[src/rtl/booth_pkg.sv]
// Shared types and helpers for the sequential radix-2 Booth multiplier.
// The optional accumulator is enabled with the BOOTH_SEQ_MAC_EN macro.
package booth_pkg;

  typedef enum logic [1:0] {
    IDLE = 2'd0,
    RUN  = 2'd1,
    DONE = 2'd2
  } state_t;

  localparam logic [1:0] BOOTH_ADD = 2'b01;
  localparam logic [1:0] BOOTH_SUB = 2'b10;

  // Step counter width; at least one bit so the counter always exists.
  function automatic int unsigned cnt_w(input int unsigned w);
    return (w < 2) ? 32'd1 : int'($clog2(w));
  endfunction

endpackage

[src/rtl/booth_step.sv]
// One combinational radix-2 Booth step: conditional add/sub of M into A, then an
// arithmetic right shift of the {A, Q, q_1} chain.
module booth_step
  import booth_pkg::*;
#(
  parameter int unsigned W = 4
) (
  input  logic [W:0]   i_a,
  input  logic [W-1:0] i_q,
  input  logic         i_q1,
  input  logic [W:0]   i_m,
  output logic [W:0]   o_a,
  output logic [W-1:0] o_q,
  output logic         o_q1
);

  logic [W:0] w_sum;

  always_comb begin
    w_sum = i_a;
    case ({i_q[0], i_q1})
      BOOTH_SUB: w_sum = i_a - i_m;
      BOOTH_ADD: w_sum = i_a + i_m;
      default:   w_sum = i_a;
    endcase
  end

  assign o_a  = {w_sum[W], w_sum[W:1]};
  assign o_q  = {w_sum[0], i_q[W-1:1]};
  assign o_q1 = i_q[0];

endmodule

[src/rtl/booth_seq_ctrl.sv]
// Sequencer for a signed radix-2 Booth multiplier, one step per enabled clock.
// Defining BOOTH_SEQ_MAC_EN adds the acc_clr input and a wrapping 2W-bit accumulator.
module booth_seq_ctrl
  import booth_pkg::*;
#(
  parameter int unsigned W = 4
) (
  input  logic           clk,
  input  logic           rst_n,
  input  logic           ena,
  input  logic           in_valid,
  output logic           in_ready,
  input  logic [W-1:0]   a,
  input  logic [W-1:0]   b,
`ifdef BOOTH_SEQ_MAC_EN
  input  logic           acc_clr,
`endif
  output logic           busy,
  output logic           out_valid,
  input  logic           out_ready,
  output logic [2*W-1:0] product
);

  localparam int unsigned CntW = cnt_w(W);

  state_t            r_state;
  logic [W:0]        r_a;
  logic [W:0]        r_m;
  logic [W-1:0]      r_q;
  logic              r_q1;
  logic [CntW-1:0]   r_count;
  logic [2*W-1:0]    r_product;

  logic [W:0]        w_a_nx;
  logic [W-1:0]      w_q_nx;
  logic              w_q1_nx;
  logic [2*W-1:0]    w_raw;
  logic [2*W-1:0]    w_result;
  logic              w_last;

  booth_step #(
    .W(W)
  ) u_step (
    .i_a  (r_a),
    .i_q  (r_q),
    .i_q1 (r_q1),
    .i_m  (r_m),
    .o_a  (w_a_nx),
    .o_q  (w_q_nx),
    .o_q1 (w_q1_nx)
  );

  // A carries one guard bit, so the low W bits of A above Q form the exact product.
  assign w_raw  = {w_a_nx[W-1:0], w_q_nx};
  assign w_last = (r_count == CntW'(W - 1));

`ifdef BOOTH_SEQ_MAC_EN
  logic [2*W-1:0] r_acc;
  logic           r_acc_clr;

  assign w_result = (r_acc_clr ? '0 : r_acc) + w_raw;
`else
  assign w_result = w_raw;
`endif

  always_ff @(posedge clk) begin
    if (!rst_n) begin
      r_state   <= IDLE;
      r_a       <= '0;
      r_m       <= '0;
      r_q       <= '0;
      r_q1      <= 1'b0;
      r_count   <= '0;
      r_product <= '0;
`ifdef BOOTH_SEQ_MAC_EN
      r_acc     <= '0;
      r_acc_clr <= 1'b0;
`endif
    end else if (ena) begin
      unique case (r_state)
        IDLE: begin
          if (in_valid) begin
            r_m     <= {a[W-1], a};
            r_a     <= '0;
            r_q     <= b;
            r_q1    <= 1'b0;
            r_count <= '0;
            r_state <= RUN;
`ifdef BOOTH_SEQ_MAC_EN
            r_acc_clr <= acc_clr;
`endif
          end
        end
        RUN: begin
          r_a     <= w_a_nx;
          r_q     <= w_q_nx;
          r_q1    <= w_q1_nx;
          r_count <= r_count + CntW'(1);
          if (w_last) begin
            r_product <= w_result;
`ifdef BOOTH_SEQ_MAC_EN
            r_acc     <= w_result;
`endif
            r_state   <= DONE;
          end
        end
        DONE: begin
          if (out_ready) begin
            r_state <= IDLE;
          end
        end
        default: r_state <= IDLE;
      endcase
    end
  end

  assign in_ready  = (r_state == IDLE) && ena;
  assign busy      = (r_state == RUN) || (r_state == DONE);
  assign out_valid = (r_state == DONE);
  assign product   = r_product;

endmodule

[config.mk]
export PLATFORM = ihp-sg13g2
export DESIGN_NAME = booth_seq_ctrl
export DESIGN_NICKNAME = d
export VERILOG_FILES = /design/src/rtl/booth_pkg.sv /design/src/rtl/booth_step.sv /design/src/rtl/booth_seq_ctrl.sv
export SDC_FILE = /design/constraint.sdc
export NUM_CORES = 1
export LEC_CHECK = 0
export ABC_AREA = 1
export ABC_CLOCK_PERIOD_IN_PS = 3500
export BUFFER_PORTS_ARGS = -buffer_cell sg13g2_buf_2
export CORE_MARGIN = 35
export CORE_UTILIZATION = 30
export DETAILED_ROUTE_END_ITERATION = 16
export PLACE_DENSITY = 0.55
export SLEW_MARGIN = 10
export SYNTH_ARGS = -nofsm -noshare
export SYNTH_HDL_FRONTEND = slang
export SYNTH_HIERARCHICAL = 1
export SYNTH_SLANG_ARGS = --single-unit
[constraint.sdc]
create_clock -name clk -period 3.5 [get_ports clk]
set_input_delay 0.7 -clock clk [delete_from_list [all_inputs] [get_ports clk]]
set_output_delay 0.7 -clock clk [all_outputs]
set_load 0.05 [all_outputs]
==> qor.csv, run 1 <==
stage;metric;value;unit
die;Ports;24;
global_route;pin count of the biggest net entering global routing;9;
logic_synthesis;most common cell in the netlist;a21oi_1;
clock_tree;Worst-path clk slew;0.05;ns
clock_tree;clk sinks;26;
final_layout;Antenna diodes;0;
logic_synthesis;Yosys top cell area share;45.6;%
drt;DRC errors left;0;
global_route;Overflow after GRT;0;
final_layout;area grow syn2layout;16.4;%
setup_path;Setup crit end kind;output pin;
logic_synthesis;post-synthesis cell type count;21;
global_route;initial antenna violation count;0;
die;DIE HEIGHT;166;µm
logic_synthesis;sequential area share after synthesis;45.6;%
clock_tree;htree depth;2;
logic_synthesis;Synth Flop Type;dfrbpq_1;
setup_path;Crit Path Class;in2out;
timing;setup violators final;0;
timing;final hold vios;0;
clock_tree;Worst-Skew Late Latency;0.20;ns
global_route;GRT Overall Usage;2.48;%
drt;DRT Pass-1 Iters;4;
power_and_ir_drop;maximum VDD drop;0.00131;V
place;routability cong.;0.491;
logic_synthesis;synthesized netlist cell count;207;
power_and_ir_drop;leak pwr;0.344;µW
drt;Via density;4.80;
global_route;vias in the first global route;1309;
timing;post-route minimum period;1.78;ns
die;full die area;0.0277;mm²
drt;Vias;1252;
clock_tree;Hold-fix buffers, CTS;0;
timing;setup TNS;0;ns
die;core footprint;0.00871;mm²
place;HPWL reported at the end of detailed placement;3.99;mm
hold_path;HP Class;reg2reg;
place;IO Port Bufs;23;
power_and_ir_drop;PD cells;187;mW/mm²
die;Starting Density;32.0;%
drt;DRT antenna net count;0;
logic_synthesis;Post-synth top cells;31 x a21oi_1, 29 x nand2_1, 28 x inv_1;
setup_path;slack of the worst reg-to-reg path;2.04;ns
clock_tree;clock buffer depth;2;
final_layout;fraction of layout cells with a size suffix above 1;16.9;%
timing;Max Slew Vio Count;0;
logic_synthesis;top post-synthesis cells by area;dfrbpq_1 46%, a21oi_1 10%, nand2_1 7.5%, nor2_1 6.0%, inv_1 5.5%;
hold_path;Worst Hold Depth;2;
setup_path;reg2reg path depth;16;
drt;drt total wl;4.91;mm
power_and_ir_drop;Tot Pwr;606;µW
die;row count;24;
timing;Final period util;50.8;%
clock_tree;PostCTS Resize Cnt;0;
global_route;first-pass GRT wire length;7.81;mm
setup_path;Worst Setup Start Kind;primary input;
logic_synthesis;Synth Cell Area;0.00279;mm²
logic_synthesis;Syn Area/Cell;13.5;µm²
drt;DRT iter0 DRCs;26;
timing;Worst-Margin Slew;0.182;ns
flow_run;max-cap viol count;0;
drt;drt wl/cell;18.8;µm
final_layout;Net count, final;274;
logic_synthesis;synthesized flop and latch total;26;
clock_tree;TritonCTS clock tree;done;
timing;RSZ-0062 raised after global routing;no;
final_layout;Multi-input gate area;0.00125;mm²
clock_tree;TritonCTS Buffers;5;
clock_tree;Post CTS Setup Buffer Count;0;
outcome;outcome;finished clean;
setup_path;WP data required;2.80;ns
clock_tree;root buf cell;buf_4;
timing;max-fanout violation count;0;
setup_path;critical path fanouts, max;2;
setup_path;CP arrival;1.08;ns
timing;Max-slew headroom;92.7;%
final_layout;register area;0.00127;mm²
final_layout;Filler cells;608;
timing;Clock Skew;0.00571;ns
logic_synthesis;Yosys warning count;4;
logic_synthesis;area leader, netlist;dfrbpq_1;
timing;Max Fclk;0.562;GHz
die;tap cells;0;
die;Die X;166;µm
-- state kept, by name, indices dropped and copies added (netlist names) --
signal	count
r_q1	1
r_q	4
r_a	5
r_count	2
r_m	4
r_state	2
product	8
-- metal layers --
| layer | GRT usage (%) | wire (µm) | up-vias |
|---|---|---|---|
| Metal1 | - | - | 746 |
| Metal2 | 5.34 | 2500 | 502 |
| Metal3 | 4.62 | 2380 | 4 |
| Metal4 | 0 | 27 | 0 |
| Metal5 | 0 | 0 | - |
-- worst paths after layout --
| kind | start | to |
|---|---|---|
| hold / removal | product[4] | product[4] |
| setup reg to reg | r_q[0] | product[7] |
| setup / recovery | ena | in_ready |
| hold reg to reg | product[4] | product[4] |
-- kinds of logic (layout without fill, tap and decap cells) --
| kind of cell | after synthesis | after routing | share of synthesized area (%) |
|---|---|---|---|
| other | 1 | 26 | 0.260 |
| AOI/OAI and AO/OA | 44 | 44 | 14.3 |
| buffers and inverters | 40 | 69 | 9.30 |
| DFF | 26 | 26 | 45.6 |
| and+or+nand+nor | 87 | 87 | 25.8 |
| xor gates and xnor gates | 9 | 9 | 4.68 |
-- worst max-delay path, stage by stage --
cell    delay [ns]
buf_2         0.06
inv_1         0.04
nor2_1        0.10
buf_2         0.18
-- layout make-up --
type                            instances  share of cell area (%)
Timing Repair Buffer                   30                    7.99
Tie cell                               26                    5.81
Sequential cell                        26                    39.2
Clock inverter                          2                   0.335
Inverter                               32                    5.92
Clock buffer                            5                    2.23
Multi-Input combinational cell        140                    38.5
-- where the power goes --
group	internal, µW	switching, µW
clock	54.7	67.8
combinational	26.3	41.0
sequential	411	4.94
total	492	114
-- stage by stage --
| stage | utilization (%) | instance area [µm²] | hold slack [ns] | setup WS, ns | cells |
|---|---|---|---|---|---|
| after floorplan | - | 2970 | 0.275 | 1.72 | 232 |
| after global placement | 36.3 | 3160 | 0.282 | 1.72 | 254 |
| after detailed placement | 36.3 | 3160 | 0.280 | 1.72 | 254 |
| after CTS | 37.3 | 3250 | 0.295 | 1.72 | 261 |
| after global routing | 37.3 | 3250 | 0.307 | 1.70 | 261 |
| final | 37.3 | 3250 | 0.290 | 1.72 | 261 |
-- placed cells by master (no fill, tap or decap) --
| cell | count |
|---|---|
| nor2b_1 | 9 |
| nor2_1 | 23 |
| a21oi_1 | 31 |
| inv_4 | 3 |
| buf_2 | 23 |
| nand2b_1 | 5 |
| xor2_1 | 3 |
| nand2_1 | 29 |
| nor2_2 | 3 |
| buf_4 | 5 |
| buf_1 | 7 |
| o21ai_1 | 13 |
| nand3_1 | 5 |
| xnor2_1 | 6 |
| nand2_2 | 9 |
| nand3b_1 | 1 |
| dfrbpq_1 | 26 |
| inv_2 | 1 |
| nor3_1 | 3 |
| inv_1 | 30 |
| tiehi | 26 |
Power figures use the tool's default switching activity.
==> run 2, diff against run 1 <==
--- a/config.mk
+++ b/config.mk
@@ -5,13 +5,13 @@
 export SDC_FILE = /design/constraint.sdc
 export NUM_CORES = 1
 export LEC_CHECK = 0
-export ABC_AREA = 1
-export ABC_CLOCK_PERIOD_IN_PS = 3500
+export ABC_AREA = 0
+export ABC_CLOCK_PERIOD_IN_PS = 1500
 export BUFFER_PORTS_ARGS = -buffer_cell sg13g2_buf_2
 export CORE_MARGIN = 35
 export CORE_UTILIZATION = 30
 export DETAILED_ROUTE_END_ITERATION = 16
-export PLACE_DENSITY = 0.55
+export PLACE_DENSITY = 0.57
 export SLEW_MARGIN = 10
 export SYNTH_ARGS = -nofsm -noshare
 export SYNTH_HDL_FRONTEND = slang
==> constraint.sdc (replaced) <==
create_clock -name clk -period 1.5 [get_ports clk]
set_input_delay 0.3 -clock clk [delete_from_list [all_inputs] [get_ports clk]]
set_output_delay 0.3 -clock clk [all_outputs]
set_load 0.05 [all_outputs]
==> run 2 against run 1 <==
Clock skew down 0.0026 ns; register-to-register slack worse by 1.9 ns; largest cell class is now multi-input gates; sequential share of layout area down 1.4 points; critical path type is now reg2reg; via count up 9.0%; non-clock buffer count up 10; hold slack worse by 0.020 ns; total power up 130%; cell count down 2.7%; die area up 2.2%; global-route usage about the same.
==> qor.csv, run 2 <==
stage;metric;value;unit
outcome;outcome;finished clean;
drt;DRC errors left;0;
logic_synthesis;Synth Cell Area;0.00290;mm²
drt;routed wl Metal4;18;µm
logic_synthesis;synthesized netlist cell count;195;
logic_synthesis;Post-synth top cells;26 x a21oi_1, 26 x dfrbpq_1, 21 x nand2_1;
setup_path;Crit Path Class;reg2reg;
flow_run;max-cap viol count;0;
logic_synthesis;synthesized flop and latch total;26;
setup_path;Setup crit end kind;register;
die;row count;25;
hold_path;Worst Hold Depth;3;
setup_path;CP max stage delay;0.21;ns
timing;final hold vios;0;
die;Ports;24;
power_and_ir_drop;PD cells;419;mW/mm²
die;core footprint;0.00925;mm²
setup_path;CP top delay family;simple AND/OR/NAND/NOR gates;
timing;Worst-Margin Slew;0.283;ns
logic_synthesis;Synth Flop Type;dfrbpq_1;
die;full die area;0.0283;mm²
power_and_ir_drop;leak pwr;0.369;µW
die;tap cells;0;
logic_synthesis;Yosys warning count;4;
clock_tree;TritonCTS Buffers;5;
setup_path;slack of the worst reg-to-reg path;0.10;ns
hold_path;Worst Hold Launch;a[3];
global_route;first-pass GRT wire length;8.24;mm
clock_tree;clk sinks;26;
timing;Max Fclk;0.715;GHz
final_layout;Filler cells;643;
drt;drt total wl;5.27;mm
drt;DRT Pass-1 Iters;4;
hold_path;Worst Hold Path EP;r_m[3];
timing;Final period util;93.2;%
final_layout;max FFs per register;8;
final_layout;area grow syn2layout;16.7;%
global_route;vias in the first global route;1380;
global_route;Overflow after GRT;0;
clock_tree;Worst-Skew Late Latency;0.20;ns
timing;Clock Skew;0.00315;ns
drt;Metal2 WL;2.93;mm
timing;post-route minimum period;1.40;ns
global_route;pin count of the biggest net entering global routing;9;
power_and_ir_drop;maximum VDD drop;0.00360;V
clock_tree;clock buffer depth;2;
clock_tree;htree depth;2;
logic_synthesis;Yosys top cell area share;44.0;%
hold_path;HP Class;in2reg;
clock_tree;root buf cell;buf_4;
timing;setup TNS;0;ns
drt;DRT antenna net count;0;
clock_tree;Worst-path clk slew;0.05;ns
timing;RSZ-0062 raised after global routing;no;
logic_synthesis;Syn Area/Cell;14.9;µm²
setup_path;FF-to-FF End;r_a[2];
die;Starting Density;31.3;%
drt;Metal3 WL;2.33;mm
final_layout;Net count, final;267;
die;Die X;168;µm
setup_path;CP arrival;1.48;ns
place;area of placed instances;0.00323;mm²
drt;Via density;5.37;
final_layout;commonest cells after routing, fill and taps aside;26 x a21oi_1, 26 x tiehi, 24 x buf_2, 24 x dfrbpq_1, 20 x nand2_1;
setup_path;critical path fanouts, max;7;
final_layout;Antenna diodes;0;
setup_path;WP data required;1.58;ns
place;IO Port Bufs;23;
timing;Max Slew Vio Count;0;
final_layout;fraction of layout cells with a size suffix above 1;16.5;%
setup_path;FF-to-FF Start;r_q1;
place;routability cong.;0.487;
timing;setup violators final;0;
setup_path;CP max-delay cell;dfrbpq_1;
timing;max-fanout violation count;0;
setup_path;reg2reg path depth;9;
global_route;initial antenna violation count;0;
setup_path;worst-path cell chain;nor2b_2, nor4_2, or3_1, or2_1, and3_1, nor3_2, xnor2_1, a22oi_1, nor2_1;
logic_synthesis;sequential area share after synthesis;44.0;%
setup_path;Worst Setup Start Kind;register;
logic_synthesis;top post-synthesis cells by area;dfrbpq_1 44%, a21oi_1 8.1%, nand2_1 5.3%, nand2b_1 5.0%, nor2_1 4.8%;
power_and_ir_drop;Tot Pwr;1420;µW
drt;DRT iter0 DRCs;32;
place;HPWL reported at the end of detailed placement;4.20;mm
clock_tree;TritonCTS clock tree;done;
global_route;GRT Overall Usage;2.51;%
drt;Vias;1365;
logic_synthesis;post-synthesis cell type count;31;
timing;Max-slew headroom;88.7;%
drt;drt wl/cell;20.8;µm
final_layout;finished layout cell area;0.00338;mm²
die;DIE HEIGHT;168;µm
final_layout;fin util;36.5;%
logic_synthesis;area leader, netlist;dfrbpq_1;
setup_path;Worst Path Buf+Inv;0;
[run 2: area by class of cell]
cell class / instances / area [µm²] / share of cell area [%]
multi-input cells: 142 / 1430 / 42.2
flip-flops and latches: 26 / 1280 / 37.8
repair buffers: 40 / 334 / 9.88
tie cells: 26 / 189 / 5.58
clock buffers: 5 / 72.6 / 2.15
inverters: 13 / 70.8 / 2.09
clock inverters: 2 / 10.9 / 0.322
[run 2: worst reg2reg max path: cells and delay by family, from the launching register on]
| kind | cells | stage delay [ns] |
|---|---|---|
| XOR/XNOR | 1 | 0.11 |
| AND/OR/NAND/NOR | 7 | 0.88 |
| flip-flops | 1 | 0.21 |
| AO/OA/AOI/OAI | 1 | 0.09 |
[run 2: timing repair]
item / 4_1_cts / 5_1_grt
hold buffers: 0 / 0
resized for setup: 0 / 7
endpoints found under the hold margin: 0 / 0
endpoints found under the setup margin: 0 / 5
setup buffers: 0 / 4
[run 2: cells by family (layout without fill, tap and decap cells)]
logic type / Yosys count / after routing / share of synthesized area (%)
XOR/XNOR: 8 / 8 / 4.01
other: 1 / 26 / 0.251
multiplexers: 1 / 1 / 0.627
AO/OA/AOI/OAI: 49 / 49 / 17.3
buffers and inverters: 26 / 60 / 7.77
AND/OR/NAND/NOR: 84 / 84 / 26.0
flip-flops: 26 / 26 / 44.0
[run 2: layer usage]
metal,track usage (%),up-vias,part of all wire (%)
Metal1,-,775,-
Metal5,0,-,0
Metal2,6.03,582,56
Metal3,4.19,8,44
Metal4,0,0,0.34
[run 2: how the worst max path moves through the flow]
| stage | start | end | slack (ns) | cells past startpoint |
|---|---|---|---|---|
| after floorplan | r_m[0] | r_a[4] | 0.14 | 11 |
| after global placement | r_m[1] | r_a[3] | 0.09 | 9 |
| after detailed placement | r_q1 | product[6] | 0.08 | 9 |
| after CTS | r_q1 | product[6] | 0.07 | 9 |
| after global routing | r_q1 | product[6] | 0.002 | 9 |
| final | r_q1 | r_a[2] | 0.10 | 9 |
[run 2: power by group]
| part | internal, µW | total (µW) | switching (µW) |
|---|---|---|---|
| Combinational | 58.7 | 157 | 98.5 |
| Sequential | 960 | 976 | 15.5 |
| Clock | 128 | 283 | 155 |
[run 2: stage by stage]
stage / hold slack (ns) / std cells / worst slack, ns
final: 0.270 / 254 / 0.101
after floorplan: 0.278 / 220 / 0.137
after detailed placement: 0.297 / 243 / 0.0821
after CTS: 0.259 / 250 / 0.0710
after global routing: 0.262 / 254 / 0.00158
after global placement: 0.296 / 243 / 0.0924
